`src/rtl/byte_parity_pkg.sv`:
```
// byte_parity_pkg: shared types and width helpers for the byte parity checker.
//   bp_chk_state_t     : checker FSM states
//   DEFAULT_DATA_WIDTH : default data/parity word width
//   cnt_width/idx_width: widths of the mismatch count and bit index fields
package byte_parity_pkg;

  typedef enum logic [1:0] {
    IDLE  = 2'd0,
    CHECK = 2'd1,
    DONE  = 2'd2
  } bp_chk_state_t;

  localparam int unsigned DEFAULT_DATA_WIDTH = 8;

  // Count must hold 0..width inclusive; index must address 0..width-1.
  function automatic int unsigned cnt_width(input int unsigned width);
    return $clog2(width + 1);
  endfunction

  function automatic int unsigned idx_width(input int unsigned width);
    return $clog2(width);
  endfunction

  localparam int unsigned DEFAULT_CNT_W = cnt_width(DEFAULT_DATA_WIDTH);
  localparam int unsigned DEFAULT_IDX_W = idx_width(DEFAULT_DATA_WIDTH);

endpackage

```
`src/rtl/byte_parity_check_if.sv`:
```
// byte_parity_check_if: start/done handshake plus data and result bus of the
// parity checker.
//   master: drives start, byte_a, byte_b, byte_parity; observes results
//   slave : the checker; observes request, drives busy, done and results
interface byte_parity_check_if
  import byte_parity_pkg::*;
#(
  parameter int unsigned DATA_WIDTH = DEFAULT_DATA_WIDTH
) ();

  localparam int unsigned CNT_W = cnt_width(DATA_WIDTH);
  localparam int unsigned IDX_W = idx_width(DATA_WIDTH);

  logic                  start;
  logic [DATA_WIDTH-1:0] byte_a;
  logic [DATA_WIDTH-1:0] byte_b;
  logic [DATA_WIDTH-1:0] byte_parity;
  logic                  busy;
  logic                  done;
  logic                  parity_err;
  logic [DATA_WIDTH-1:0] err_mask;
  logic [CNT_W-1:0]      err_count;
  logic [IDX_W-1:0]      first_err_idx;

  modport master (
    output start, byte_a, byte_b, byte_parity,
    input  busy, done, parity_err, err_mask, err_count, first_err_idx
  );

  modport slave (
    input  start, byte_a, byte_b, byte_parity,
    output busy, done, parity_err, err_mask, err_count, first_err_idx
  );

endinterface

```
`src/rtl/bit_parity_check.sv`:
```
// bit_parity_check: combinational single-bit parity compare.
//   bit_a, bit_b : data bits
//   bit_parity   : received parity bit
//   bit_err      : 1 when bit_parity != bit_a ^ bit_b
module bit_parity_check (
  input  logic bit_a,
  input  logic bit_b,
  input  logic bit_parity,
  output logic bit_err
);

  assign bit_err = bit_parity ^ bit_a ^ bit_b;

endmodule

```
`src/rtl/byte_parity_check.sv`:
```
// byte_parity_check: receive-side parity checker. Latches two data words and
// their parity word on an accepted start, checks one bit per clock, then
// pulses done with pass/fail, mismatch mask, mismatch count and first index.
//   clk   : clock, rising edge
//   reset : synchronous, active-high
//   bus   : slave side of byte_parity_check_if (request in, results out)
module byte_parity_check
  import byte_parity_pkg::*;
#(
  parameter int unsigned DATA_WIDTH = DEFAULT_DATA_WIDTH
) (
  input  logic                 clk,
  input  logic                 reset,
  byte_parity_check_if.slave   bus
);

  localparam int unsigned CNT_W = cnt_width(DATA_WIDTH);
  localparam int unsigned IDX_W = idx_width(DATA_WIDTH);

  bp_chk_state_t         state_q, state_d;
  logic                  busy_q, busy_d;
  logic                  done_q, done_d;
  logic [DATA_WIDTH-1:0] lat_a_q, lat_a_d;
  logic [DATA_WIDTH-1:0] lat_b_q, lat_b_d;
  logic [DATA_WIDTH-1:0] lat_p_q, lat_p_d;
  logic [IDX_W-1:0]      bit_idx_q, bit_idx_d;
  logic                  found_q, found_d;
  logic                  parity_err_q, parity_err_d;
  logic [DATA_WIDTH-1:0] err_mask_q, err_mask_d;
  logic [CNT_W-1:0]      err_count_q, err_count_d;
  logic [IDX_W-1:0]      first_idx_q, first_idx_d;
  logic                  bit_err;

  // Single comparator fed from the latched words through the bit_idx mux.
  bit_parity_check u_bit_chk (
    .bit_a      (lat_a_q[bit_idx_q]),
    .bit_b      (lat_b_q[bit_idx_q]),
    .bit_parity (lat_p_q[bit_idx_q]),
    .bit_err    (bit_err)
  );

  // State register.
  always_ff @(posedge clk) begin
    if (reset) begin
      state_q <= IDLE;
      busy_q  <= 1'b0;
      done_q  <= 1'b0;
    end else begin
      state_q <= state_d;
      busy_q  <= busy_d;
      done_q  <= done_d;
    end
  end

  // Next-state and next-datapath logic.
  always_comb begin
    state_d      = state_q;
    lat_a_d      = lat_a_q;
    lat_b_d      = lat_b_q;
    lat_p_d      = lat_p_q;
    bit_idx_d    = bit_idx_q;
    found_d      = found_q;
    parity_err_d = parity_err_q;
    err_mask_d   = err_mask_q;
    err_count_d  = err_count_q;
    first_idx_d  = first_idx_q;

    unique case (state_q)
      IDLE: begin
        if (bus.start) begin
          lat_a_d      = bus.byte_a;
          lat_b_d      = bus.byte_b;
          lat_p_d      = bus.byte_parity;
          bit_idx_d    = '0;
          found_d      = 1'b0;
          parity_err_d = 1'b0;
          err_mask_d   = '0;
          err_count_d  = '0;
          first_idx_d  = '0;
          state_d      = CHECK;
        end
      end
      CHECK: begin
        if (bit_err) begin
          err_mask_d[bit_idx_q] = 1'b1;
          // At most DATA_WIDTH increments per check, so the count cannot wrap.
          err_count_d  = err_count_q + CNT_W'(1);
          parity_err_d = 1'b1;
          if (!found_q) begin
            found_d     = 1'b1;
            first_idx_d = bit_idx_q;
          end
        end
        if (bit_idx_q == IDX_W'(DATA_WIDTH - 1)) begin
          state_d = DONE;
        end else begin
          bit_idx_d = bit_idx_q + IDX_W'(1);
        end
      end
      DONE: begin
        state_d = IDLE;
      end
      default: begin
        state_d = IDLE;
      end
    endcase

    // Status flags are registered views of the upcoming state.
    busy_d = (state_d != IDLE);
    done_d = (state_d == DONE);
  end

  // Datapath registers.
  always_ff @(posedge clk) begin
    if (reset) begin
      lat_a_q      <= '0;
      lat_b_q      <= '0;
      lat_p_q      <= '0;
      bit_idx_q    <= '0;
      found_q      <= 1'b0;
      parity_err_q <= 1'b0;
      err_mask_q   <= '0;
      err_count_q  <= '0;
      first_idx_q  <= '0;
    end else begin
      lat_a_q      <= lat_a_d;
      lat_b_q      <= lat_b_d;
      lat_p_q      <= lat_p_d;
      bit_idx_q    <= bit_idx_d;
      found_q      <= found_d;
      parity_err_q <= parity_err_d;
      err_mask_q   <= err_mask_d;
      err_count_q  <= err_count_d;
      first_idx_q  <= first_idx_d;
    end
  end

  assign bus.busy          = busy_q;
  assign bus.done          = done_q;
  assign bus.parity_err    = parity_err_q;
  assign bus.err_mask      = err_mask_q;
  assign bus.err_count     = err_count_q;
  assign bus.first_err_idx = first_idx_q;

endmodule

```
`src/flat_wrapper.sv`:
```
// flat-port wrapper written by rule: the top's interface ports become plain ports
module byte_parity_check_flat import byte_parity_pkg::*;
#(
  parameter int unsigned DATA_WIDTH = DEFAULT_DATA_WIDTH
)
  (clk, reset, bus_start, bus_byte_a, bus_byte_b, bus_byte_parity, bus_busy, bus_done, bus_parity_err, bus_err_mask, bus_err_count, bus_first_err_idx);
  byte_parity_check_if #(.DATA_WIDTH(DATA_WIDTH)) bus_i ();
  input  logic clk;
  input  logic reset;
  input wire logic [$bits(bus_i.start)-1:0] bus_start;
  input wire logic [$bits(bus_i.byte_a)-1:0] bus_byte_a;
  input wire logic [$bits(bus_i.byte_b)-1:0] bus_byte_b;
  input wire logic [$bits(bus_i.byte_parity)-1:0] bus_byte_parity;
  output wire logic [$bits(bus_i.busy)-1:0] bus_busy;
  output wire logic [$bits(bus_i.done)-1:0] bus_done;
  output wire logic [$bits(bus_i.parity_err)-1:0] bus_parity_err;
  output wire logic [$bits(bus_i.err_mask)-1:0] bus_err_mask;
  output wire logic [$bits(bus_i.err_count)-1:0] bus_err_count;
  output wire logic [$bits(bus_i.first_err_idx)-1:0] bus_first_err_idx;
  assign bus_i.start = bus_start;
  assign bus_i.byte_a = bus_byte_a;
  assign bus_i.byte_b = bus_byte_b;
  assign bus_i.byte_parity = bus_byte_parity;
  assign bus_busy = bus_i.busy;
  assign bus_done = bus_i.done;
  assign bus_parity_err = bus_i.parity_err;
  assign bus_err_mask = bus_i.err_mask;
  assign bus_err_count = bus_i.err_count;
  assign bus_first_err_idx = bus_i.first_err_idx;
  byte_parity_check #(.DATA_WIDTH(DATA_WIDTH)) u_core (.clk(clk), .reset(reset), .bus(bus_i));
endmodule
```
`config.mk`:
```
export PLATFORM = ihp-sg13g2
export DESIGN_NAME = byte_parity_check_flat
export DESIGN_NICKNAME = d
export VERILOG_FILES = /design/src/rtl/byte_parity_pkg.sv /design/src/rtl/byte_parity_check_if.sv /design/src/rtl/bit_parity_check.sv /design/src/rtl/byte_parity_check.sv /design/src/flat_wrapper.sv
export SDC_FILE = /design/constraint.sdc
export NUM_CORES = 1
export LEC_CHECK = 0
export BUFFER_PORTS_ARGS = -buffer_cell sg13g2_buf_2
export CORE_MARGIN = 20
export CORE_UTILIZATION = 30
export DETAILED_ROUTE_END_ITERATION = 7
export PLACE_DENSITY_LB_ADDON = 0.15
export SLEW_MARGIN = 10
export SYNTH_ARGS = -nofsm -noshare
export SYNTH_HDL_FRONTEND = slang
export SYNTH_SLANG_ARGS = --single-unit
```
`constraint.sdc`:
```
create_clock -name clk -period 3.68 [get_ports clk]
set_input_delay 0.184 -clock clk [delete_from_list [all_inputs] [get_ports clk]]
set_output_delay 0.184 -clock clk [all_outputs]
set_load 0.03 [all_outputs]
```
* After elaboration in Yosys (flattened, before gate mapping) *
Cells that the tools add are included.

word-level totals
  input bits = 27
  output and inout port bits = 18
  flip-flop bits (word level) = 47
  logic and storage cells = 59

cells by class
  magnitude comparators = 2
  add/subtract/negate cells = 2
  multiplexer cells = 26
  bitwise operators = 3
  reductions and logical operators = 8
  equal/unequal tests = 7

operators with widths
  cell                 number
  $mux 8               2
  $pmux 8 s2           1
  $mux 3               4
  $pmux 3 s2           2
  $bmux 1 s3           3
  $mux 4               2
  $or 8x8->8           1
  $pmux 4 s2           1
  $mux 1               6
  $ne 2x2->1 const B   3
  $reduce_and 3->1     2
  $add 4x1->4 const B  1
  $lt 3x4->1 const B   1
  $mux 2               2
  $pmux 2 s2           1
  $reduce_and 4->1     1
  $reduce_bool 2->1    2
  $add 3x1->3 const B  1
  $demux 1 s3          1
  $eq 3x3->1 const B   1
  $ge 3x1->1 const B   1
  $eq 2x1->1 const B   1
  $eq 2x2->1 const B   1
  $logic_not 2->1      1
  5 further kinds      6

* Depth between registers and ports, before layout *
Gate-level depths: netlist (run 1).

  word-level depth = 7
  mapped depth = 10
  gate-level depth less buffers = 7

* Cells and area by module *
Synthesis (run 1) repeated with hierarchy kept, for this count alone.

second synthesis, totals
  cells, all modules = 224
  area total of the unflattened synthesis = 4113.2 µm²

modules (own cells, without submodules)
  module             instances  sequential area each (µm²)  area each (µm²)  cells each
  byte_parity_check  1          2253.5                      4084.2           222
  bit_parity_check   1          0.0                         29.0             2

* Worst setup path before layout (run 1) *
Ideal clock, no wire load.

  path type = reg2reg
  from = register u_core.bit_idx_q[0]
  to = register u_core.err_count_q[3] (netlist: u_core.bus.err_count[3])
  arrival time = 1.213 ns
  path buffers = 2
  setup time = 0.126 ns
  clock period less this slack = 1.339 ns
  data required time = 3.554 ns
  setup slack = 2.341 ns
  stages on the path, launching flop included = 10
  path through = dfrbpq_1 buf_8 mux2_1 a22oi_1 nand4_1 xnor2_1 mux2_1 buf_4 nand3b_1 a21oi_1

on the way
  cells in the longest elaborated chain, start to end = 6
  elaborated cells on any way between the ends = 10
  classes of those cells = eq/ne (1); mux (6); bitwise (2); reduce/logical (1)

ends and longest elaborated chain
  element                               line                                              text
  start: declaration                    byte_parity_check.sv:26                           logic [IDX_W-1:0] bit_idx_q, bit_idx_d;
  start signal: assignment              byte_parity_check.sv:129                          bit_idx_q <= bit_idx_d;
  $bmux 1 s3, on equally long branches  byte_parity_check.sv:38, byte_parity_check.sv:36
  $mux 1, on equally long branches      byte_parity_check.sv:38, byte_parity_check.sv:36
  $xor 1x1->1                           bit_parity_check.sv:12                            assign bit_err = bit_parity ^ bit_a ^ bit_b;
  $xor 1x1->1 (*)                       bit_parity_check.sv:12
  $ne 2x1->1 (no line) (*)              n/a
  $reduce_and 3->1 (no line) (*)        n/a
  end signal: assignment                byte_parity_check.sv:133                          err_count_q <= err_count_d;
  end: declaration                      byte_parity_check.sv:30                           logic [CNT_W-1:0] err_count_q, err_count_d;

Every way passes the cells marked *; elsewhere a longest branch is shown, timed or not. The select of a mux whose other input is x is not followed.
A chain may end at the register's enable or synchronous reset.

* Worst setup path after layout (run 1) *
  from = register u_core.bit_idx_q[1]
  to = register u_core.err_count_q[3] (netlist: u_core.bus.err_count[3])

The elaborated chain is that of the path after synthesis.

==> results of run 1 <==
==> layer usage <==
| layer | vias up | global-route usage (%) | share of wire, % |
|---|---|---|---|
| Metal1 | 1031 | - | - |
| Metal2 | 813 | 10.5 | 50 |
| Metal3 | 8 | 8.09 | 49 |
| Metal4 | 2 | 0 | 0.48 |
| Metal5 | - | 0 | 0.18 |
==> worst max path at each step <==
stage,depth (start not counted),startpoint,endpoint
finish,11,u_core.bit_idx_q[1],u_core.bus.err_count[3]
global route,11,u_core.bit_idx_q[1],u_core.bus.err_count[3]
CTS,11,u_core.bit_idx_q[1],u_core.bus.err_count[2]
detailed placement,11,u_core.bit_idx_q[1],u_core.bus.err_count[0]
global placement,10,u_core.bit_idx_q[2],u_core.bus.err_count[1]
floorplan,9,u_core.bit_idx_q[0],u_core.bus.err_count[3]
==> registers in the layout, indices dropped and copies added (netlist names) <==
register                  count
u_core.bus.err_mask           8
u_core.lat_a_q                8
u_core.lat_b_q                8
u_core.lat_p_q                8
u_core.bus.err_count          4
u_core.bit_idx_q              3
u_core.bus.first_err_idx      3
u_core.bus.busy               1
u_core.bus.done               1
u_core.found_q                1
u_core.state_q                1
==> cell families after synthesis <==
group / share of synthesized area [%]
compound gates: 12.8
xor+xnor: 0.694
buf+inv: 5.16
flops: 53.9
mux: 5.34
other cells: 0.174
simple gates: 22.0
==> synth_stat cells, drive strengths merged <==
library cell	n	share of area, %
inv	1	0.13
mux2	6	2.6
nor2b	6	1.3
nand3b	5	1.5
nand3	7	1.5
buf	21	5.0
and2	7	1.5
a221oi	1	0.35
xor2	1	0.35
nand2b	3	0.65
dfrbpq	46	54
nor2	17	3.0
o21ai	6	1.3
a22oi	7	1.8
and3	4	1.2
nand4	2	0.52
nor3	4	0.87
a21o	5	1.5
tiehi	1	0.17
mux4	3	2.7
a21oi	36	7.8
nand2	57	9.9
xnor2	1	0.35
==> per-stage QoR <==
stage	setup WS [ns]	area (sq um)	util (%)	instances	power, W
6_report	1.61	5010	37.5	349	0.000990
5_1_grt	1.44	5010	37.5	349	0.00103
4_1_cts	1.62	5010	37.5	349	0.00100
3_5_place_dp	1.64	4860	36.5	338	0.000799
3_3_place_gp	1.72	4860	36.5	338	0.000799
2_1_floorplan	2.34	4510	-	292	0.000772
==> power by group through the flow <==
stage	Sequential [W]	Combinational (W)	Clock [W]
after global routing	0.000708	0.0000933	0.000228
final	0.000707	0.0000821	0.000201
after CTS	0.000707	0.0000832	0.000211
after global placement	0.000716	0.0000827	0
after floorplan	0.000716	0.0000562	0
after detailed placement	0.000716	0.0000829	0
==> cell type report <==
| cell class | count | area [sq um] |
|---|---|---|
| multi-input combinational | 178 | 1710 |
| clock buffer | 9 | 131 |
| clock inverter | 2 | 10.9 |
| inverter | 1 | 5.44 |
| timing repair buffer | 67 | 566 |
| fill | 890 | 8330 |
| sequential | 46 | 2250 |
| tie | 46 | 334 |
==> worst reg2reg max path, stage delays in order (launching register included) <==
cell,delay (ns)
dfrbpq_1,0.25
buf_1,0.19
buf_1,0.19
nor2b_1,0.22
a22oi_1,0.10
nand4_1,0.08
xnor2_1,0.15
mux2_1,0.26
buf_1,0.15
buf_1,0.16
nand3b_1,0.13
a21oi_1,0.08
==> impl_metrics.json, run 1 <==
{
  "worstPathRequired_ns": 3.79,
  "crit_top_cell": "buf_1",
  "area.growth.synth_to_final_pct": 19.7,
  "ant_nets": 0,
  "path_buf_inv": 4,
  "antenna_cells": 0,
  "clk-insertion-delay-late_ns": 0.23,
  "cp_cell_sequence": "buf_1 -> buf_1 -> nor2b_1 -> a22oi_1 -> nand4_1 -> xnor2_1 -> mux2_1 -> buf_1 -> buf_1 -> nand3b_1 -> a21oi_1",
  "drt-metal2-wl_um": 3960,
  "slowest_delay_ns": 0.26,
  "remaining_drc_errors": 0,
  "synth_cell_type_count": 26,
  "worstSetupStartpointType": "flip-flop",
  "drt-initial-drc-count": 62,
  "drv_cap": 0,
  "grt_pass1_vias": 2003,
  "start_util_pct": 31.4,
  "dr_wl_metal3_um": 3840,
  "leakage_nw": 530,
  "slew_headroom_pct": 91.3,
  "nets": 376,
  "clock_sinks": 46,
  "cts.repair.resized": 0,
  "synth_area_sq_um": 4180,
  "hpwl_um": 6250,
  "pwr-share-seq_pct": 71.4,
  "whs_path_depth": 2,
  "p_switching_w": 0.000165,
  "grt_antenna_before_repair": 0,
  "globalplace.congestion": 0.495,
  "holdWs_ns": 0.116,
  "layout_commonest_cell": "nand2_1",
  "drv_fanout": 0,
  "cp_slowest_cell": "mux2_1",
  "min_period_ns": 2.07,
  "path_clk_slew_ns": 0.05,
  "taps": 0,
  "numCtsBuffers": 9,
  "fmax_ghz": 0.484,
  "p_sw_share_pct": 16.7,
  "peakVddDrop_mv": 1.52,
  "rrSetupSlack_ns": 1.61,
  "worstReg2RegStart": "u_core.bit_idx_q[1]",
  "p_comb_share_pct": 8.3,
  "worstHoldEndpoint": "u_core.bit_idx_q[2]",
  "setup_viol_count_final": 0,
  "ys_seq_elements": 46,
  "worstMarginPinSlew_ns": 0.218,
  "p_int_w": 0.000825,
  "die_w_um": 158,
  "core-area_sq_um": 13300,
  "crit_type": "flip-flop to flip-flop",
  "p_per_area_nw_per_um2": 198,
  "netlist_instances": 247,
  "grt_pass1_wl_um": 12700,
  "num_vias": 1854,
  "holdCritPathClass": "primary input to flip-flop",
  "die_y_um": 158,
  "hold_buffers": 0,
  "slew_viol_final": 0,
  "crit_path_end_kind": "flip-flop",
  "wl_metal4_um": 38,
  "path_delay_family": "buffers and inverters",
  "finalSetupTns_ns": 0,
  "reg2reg_depth": 11,
  "port_buffers": 44,
  "viasPerCell": 5.31,
  "cp.arrival_ns": 2.17,
  "worst_r2r_endpoint": "u_core.bus.err_count[3]",
  "grt_setup_unrepaired": "no",
  "mostFrequentLayoutCells": "57 x nand2_1, 46 x dfrbpq_1, 46 x tiehi, 44 x buf_2, 36 x a21oi_1",
  "wl_um": 7850,
  "pwr-share-clk_pct": 20.3,
  "die_area_sq_um": 25000,
  "synth_area_per_cell_sq_um": 16.9,
  "worstHoldStart": "reset",
  "synth-seq-area-share_pct": 53.9,
  "yosysWarnings": 1,
  "skew_ns": 0.00527,
  "row_count": 30,
  "htreeDepth": 3,
  "status": "finished, final reports clean",
  "postCtsSetupRepairBufs": 0,
  "clk_path_buf_depth": 2,
  "period_share_pct": 56.1,
  "grt_use_total_pct": 4.59,
  "worst-path-max-fanout": 8,
  "drtPass1Iterations": 4,
  "grt_max_degree": 9,
  "grt_overflow": 0,
  "cts_tree": "built",
  "layout-drive-gt1-share_pct": 15.2,
  "finalHoldViolCount": 0,
  "io_pins": 45,
  "wire_per_inst_um": 22.5,
  "cts_root_buf": "buf_4"
}
(Power assumes the default switching activity.)
==> run 2, diff against run 1 <==
==> constraint.sdc (replaced) <==
create_clock -name clk -period 2.1 [get_ports clk]
set_input_delay 0.105 -clock clk [delete_from_list [all_inputs] [get_ports clk]]
set_output_delay 0.105 -clock clk [all_outputs]
set_load 0.03 [all_outputs]
==> run 2 against run 1 <==
Compared with the run above:
- clock-buffer cell count is the same
- first-iteration DRC count grew 37%
- global-route usage is essentially flat
- sequential share of layout area shrank 0.065 points
- clock power grew 80%
- hold slack lost 0.076 ns
- critical path depth shrank 2
- non-clock buffer count grew 1
- register-to-register slack lost 1.3 ns
- clock skew grew 0.00066 ns
- largest cell class unchanged
==> impl_metrics.json, run 2 (synthesized netlist as in run 1, its figures left out) <==
{
  "peakVddDrop_mv": 6.21,
  "viasPerCell": 5.23,
  "crit_cells": 9,
  "wire_per_inst_um": 22.8,
  "skew_ns": 0.00594,
  "worstPathRequired_ns": 2.20,
  "crit_type": "flip-flop to flip-flop",
  "slowest_delay_ns": 0.27,
  "numCtsBuffers": 9,
  "num_vias": 1830,
  "finalSetupTns_ns": 0,
  "clk-insertion-delay-late_ns": 0.23,
  "drtPass1Iterations": 4,
  "status": "finished, final reports clean",
  "grt_overflow": 0,
  "worstHoldStart": "bus_byte_parity[7]",
  "drt-initial-drc-count": 85,
  "cp_slowest_cell": "mux2_1",
  "grt_use_total_pct": 4.63,
  "htreeDepth": 3,
  "antenna_cells": 0,
  "dp.cells": 339,
  "layout_commonest_cell": "nand2_1",
  "path_clk_slew_ns": 0.05,
  "die_y_um": 158,
  "grt_antenna_before_repair": 0,
  "mostFrequentLayoutCells": "57 x nand2_1, 46 x dfrbpq_1, 46 x tiehi, 44 x buf_2, 36 x a21oi_1",
  "crit_top_cell": "buf_1",
  "worstMarginPinSlew_ns": 0.233,
  "cts_tree": "built",
  "start_util_pct": 31.4,
  "slew_viol_final": 0,
  "path_buf_inv": 2,
  "p_per_area_nw_per_um2": 348,
  "port_buffers": 44,
  "io_pins": 45,
  "die_area_sq_um": 25000,
  "finalHoldViolCount": 0,
  "fmax_ghz": 0.569,
  "layout-drive-gt1-share_pct": 15.1,
  "remaining_drc_errors": 0,
  "worstReg2RegStart": "u_core.bit_idx_q[0]",
  "cp.arrival_ns": 1.86,
  "startpoint": "u_core.bit_idx_q[0]",
  "path_delay_family": "simple AND/OR/NAND/NOR gates",
  "drt-metal2-wl_um": 4050,
  "grt_setup_unrepaired": "no",
  "dr_wl_metal3_um": 3870,
  "row_count": 30,
  "setup_viol_count_final": 0,
  "p_total_w": 0.00174,
  "hold_buffers": 0,
  "clock_sinks": 46,
  "slew_headroom_pct": 90.7,
  "leakage_nw": 529,
  "worst-path-max-fanout": 8,
  "reg2reg_depth": 9,
  "min_period_ns": 1.76,
  "cts_root_buf": "buf_4",
  "final-instance-count-excl-fill": 350,
  "cp_cell_sequence": "buf_1 -> nor2b_1 -> a22oi_1 -> nand4_1 -> xnor2_1 -> mux2_1 -> buf_1 -> nand3b_1 -> a21oi_1",
  "worstSetupStartpointType": "flip-flop",
  "cts.repair.resized": 0,
  "drv_cap": 0,
  "worst_r2r_endpoint": "u_core.bus.err_count[3]",
  "globalplace.congestion": 0.493,
  "wl_um": 7970,
  "grt_max_degree": 9,
  "die_w_um": 158,
  "taps": 0,
  "grt_pass1_wl_um": 12700,
  "holdCritPathClass": "primary input to flip-flop",
  "nets": 377,
  "clk_path_buf_depth": 2,
  "critPathCapture": "u_core.bus.err_count[3]",
  "drv_fanout": 0,
  "postCtsSetupRepairBufs": 0,
  "ant_nets": 0,
  "rrSetupSlack_ns": 0.34,
  "crit_path_end_kind": "flip-flop",
  "wl_metal4_um": 58,
  "hpwl_um": 6170,
  "core-area_sq_um": 13300,
  "period_share_pct": 83.7,
  "fin_util_pct": 37.6,
  "grt_pass1_vias": 2063,
  "area.growth.synth_to_final_pct": 19.9
}
## run 2: cell type report
class	count	area (sq um)
Clock buffer	9	131
Clock inverter	2	10.9
Fill cell	889	8320
Inverter	1	5.44
Multi-Input combinational cell	178	1710
Sequential cell	46	2250
Tie cell	46	334
Timing Repair Buffer	68	573
## run 2: where the power goes
part           internal (W)  switching, W  total [W]
registers           0.00122     0.0000139    0.00124
logic             0.0000597     0.0000840   0.000144
clock network      0.000161      0.000201   0.000362
total               0.00144      0.000299    0.00174
## run 2: worst reg2reg max path, delay by kind of cell, from the launching register on
kind / cells / stage delay, ns
multiplexers: 1 / 0.27
flip-flops: 1 / 0.22
buffers and inverters: 2 / 0.38
XOR/XNOR: 1 / 0.17
AND/OR/NAND/NOR: 3 / 0.41
AO/OA/AOI/OAI: 2 / 0.19
## run 2: metal layers
metal / track usage (%) / vias to the layer above / part of all wire, %
Metal5: 0 / - / 0
Metal4: 0 / 0 / 0.73
Metal3: 8.27 / 13 / 49
Metal2: 10.5 / 777 / 51
Metal1: - / 1040 / -
## run 2: how the worst min path moves through the flow
stage / to / slack [ns] / depth (start not counted)
after global placement: u_core.lat_b_q[5] / 0.28 / 3
final: u_core.lat_p_q[7] / 0.04 / 3
after global routing: u_core.lat_b_q[3] / 0.01 / 3
after CTS: u_core.lat_b_q[3] / 0.02 / 3
after detailed placement: u_core.lat_a_q[4] / 0.28 / 3
after floorplan: u_core.lat_a_q[0] / 0.21 / 2
## run 2: stage by stage
stage	hold WS (ns)	instance area (sq um)	setup WS [ns]
finish	0.0402	5010	0.342
global route	0.00989	5010	0.191
CTS	0.0169	5010	0.340
detailed placement	0.279	4870	0.362
global placement	0.277	4870	0.399
floorplan	0.211	4510	0.761
==> run 3, diff against run 2 <==
==> constraint.sdc (replaced) <==
create_clock -name clk -period 1.65 [get_ports clk]
set_input_delay 0.0825 -clock clk [delete_from_list [all_inputs] [get_ports clk]]
set_output_delay 0.0825 -clock clk [all_outputs]
set_load 0.03 [all_outputs]
==> run 3 against run 2 <==
Compared with the run above:
- combinational power increased by 34%
- clock skew shrank 0.0014 ns
- clock-buffer cell count unchanged
- critical path type unchanged
- flip-flop and latch count stayed put
==> impl_metrics.json, run 3 (synthesized netlist as in run 1, its figures left out) <==
{
  "status": "finished, final reports clean",
  "period_share_pct": 92.4,
  "nFillCells": 884,
  "setup_viol_count_final": 0,
  "slowest_delay_ns": 0.23,
  "drt-metal2-wl_um": 4100,
  "final_area_sq_um": 5160,
  "cp_cell_sequence": "buf_2 -> buf_1 -> nor2_1 -> a22oi_1 -> nand4_1 -> xnor2_1 -> mux2_2 -> buf_2 -> nand3b_1 -> a21oi_1",
  "cts_root_buf": "buf_4",
  "startpoint": "u_core.bit_idx_q[1]",
  "worst_r2r_endpoint": "u_core.bus.err_count[3]",
  "ant_nets": 0,
  "taps": 0,
  "io_pins": 45,
  "die_y_um": 158,
  "wl_um": 8070,
  "htreeDepth": 3,
  "finalSetupTns_ns": 0,
  "path_delay_family": "buffers and inverters",
  "p_int_w": 0.00185,
  "place_ws_ns": 0.0584,
  "hpwl_um": 6400,
  "crit_path_end_kind": "flip-flop",
  "drtPass1Iterations": 4,
  "drv_cap": 0,
  "grt_max_degree": 9,
  "layout_commonest_cell": "nand2_1",
  "numCtsBuffers": 9,
  "clock_sinks": 46,
  "grt_setup_unrepaired": "no",
  "reg2reg_depth": 10,
  "worst_slack_ns": 0.125,
  "p_per_area_nw_per_um2": 430,
  "leakage_nw": 524,
  "worstHoldStart": "bus_byte_parity[7]",
  "drt-initial-drc-count": 83,
  "grt_use_total_pct": 4.67,
  "viasPerCell": 5.19,
  "fmax_ghz": 0.656,
  "dr_wl_metal3_um": 3910,
  "worstMarginPinSlew_ns": 0.231,
  "worst-path-max-fanout": 8,
  "worstSetupStartpointType": "flip-flop",
  "grt_pass1_wl_um": 12800,
  "cp.arrival_ns": 1.64,
  "p_comb_share_pct": 8.7,
  "pwr-share-seq_pct": 71.2,
  "min_period_ns": 1.52,
  "slew_viol_final": 0,
  "drv_fanout": 0,
  "finalHoldViolCount": 0,
  "rrSetupSlack_ns": 0.13,
  "peakVddDrop_mv": 3.38,
  "seqCellArea_sq_um": 2260,
  "worstPathRequired_ns": 1.76,
  "remaining_drc_errors": 0,
  "slew_headroom_pct": 90.8,
  "worstReg2RegStart": "u_core.bit_idx_q[1]",
  "cp_slowest_cell": "dfrbpq_2",
  "clk-insertion-delay-late_ns": 0.24,
  "path_clk_slew_ns": 0.05,
  "worstHoldEndpoint": "u_core.lat_p_q[7]",
  "die_area_sq_um": 25000,
  "area.growth.synth_to_final_pct": 23.4,
  "topRoutingLayerUsed": "Metal4",
  "num_vias": 1883,
  "grt_overflow": 0,
  "core-area_sq_um": 13300,
  "path_buf_inv": 3,
  "crit_type": "flip-flop to flip-flop",
  "holdCritPathClass": "primary input to flip-flop",
  "grt_pass1_vias": 2081,
  "p_switching_w": 0.000371,
  "cts_tree": "built",
  "layout-drive-gt1-share_pct": 16.8,
  "pwr-share-clk_pct": 20.1,
  "nets": 390,
  "wire_per_inst_um": 22.2,
  "grt_antenna_before_repair": 0,
  "row_count": 30,
  "whs_path_depth": 3,
  "port_buffers": 44,
  "p_sw_share_pct": 16.7,
  "globalplace.congestion": 0.493,
  "fin_util_pct": 38.7,
  "multi_input_area_sq_um": 1710,
  "wl_metal4_um": 59,
  "place_area_sq_um": 4940,
  "clk_path_buf_depth": 2,
  "antenna_cells": 0,
  "skew_ns": 0.00451,
  "die_w_um": 158,
  "mostFrequentLayoutCells": "57 x nand2_1, 47 x buf_2, 46 x tiehi, 43 x dfrbpq_1, 35 x a21oi_1",
  "crit_top_cell": "buf_2",
  "start_util_pct": 31.4
}
==> run 3: through the flow <==
stage                     power, W  cells  hold WS (ns)
final                      0.00222    363        0.0125
after global routing       0.00231    363      0.000187
after CTS                  0.00224    359      0.000543
after detailed placement   0.00179    348         0.256
after global placement     0.00179    348         0.254
after floorplan            0.00172    292         0.188
==> run 3: area by class of cell <==
cell class                 count  area share [%]
inverter                       1           0.105
sequential                    46            43.8
multi-input combinational    178            33.2
clock buffer                   9            2.53
tie                           46            6.47
clock inverter                 2           0.211
timing repair buffer          81            13.7
==> run 3: repair_timing <==
action / 4_1_cts / 5_1_grt
hold buffers: 0 / 4
endpoints found under the setup margin: 0 / 14
setup buffers: 0 / 0
resized for setup: 0 / 6
hold endpoints to repair: 0 / 4
==> run 3: how the worst max path moves through the flow <==
stage | to | slack (ns) | depth (start not counted)
final | u_core.bus.err_count[3] | 0.13 | 10
after global routing | u_core.bus.err_count[2] | 0.001 | 10
after CTS | u_core.bus.err_mask[6] | 0.03 | 10
after detailed placement | u_core.bus.err_mask[6] | 0.06 | 10
after global placement | u_core.bus.err_mask[6] | 0.08 | 10
after floorplan | u_core.bus.err_count[3] | 0.31 | 9
==> run 3: per-layer routing <==
metal | up-vias | track usage [%]
Metal2 | 809 | 10.9
Metal4 | 0 | 0
Metal3 | 14 | 8.06
Metal1 | 1060 | -
Metal5 | - | 0
==> run 3: power groups by stage <==
stage	sequential [W]	clock, W	combinational, W
3_5_place_dp	0.00160	0	0.000188
3_3_place_gp	0.00160	0	0.000186
2_1_floorplan	0.00160	0	0.000125
4_1_cts	0.00158	0.000468	0.000189
6_report	0.00158	0.000447	0.000193
5_1_grt	0.00158	0.000507	0.000217
==> run 3: worst reg2reg max path, delay by kind of cell, from the launching register on <==
kind | cells | stage delay (ns)
xor gates and xnor gates | 1 | 0.16
buffers and inverters | 3 | 0.34
AOI/OAI and AO/OA | 2 | 0.17
DFF | 1 | 0.23
and+or+nand+nor | 3 | 0.27
muxes | 1 | 0.23
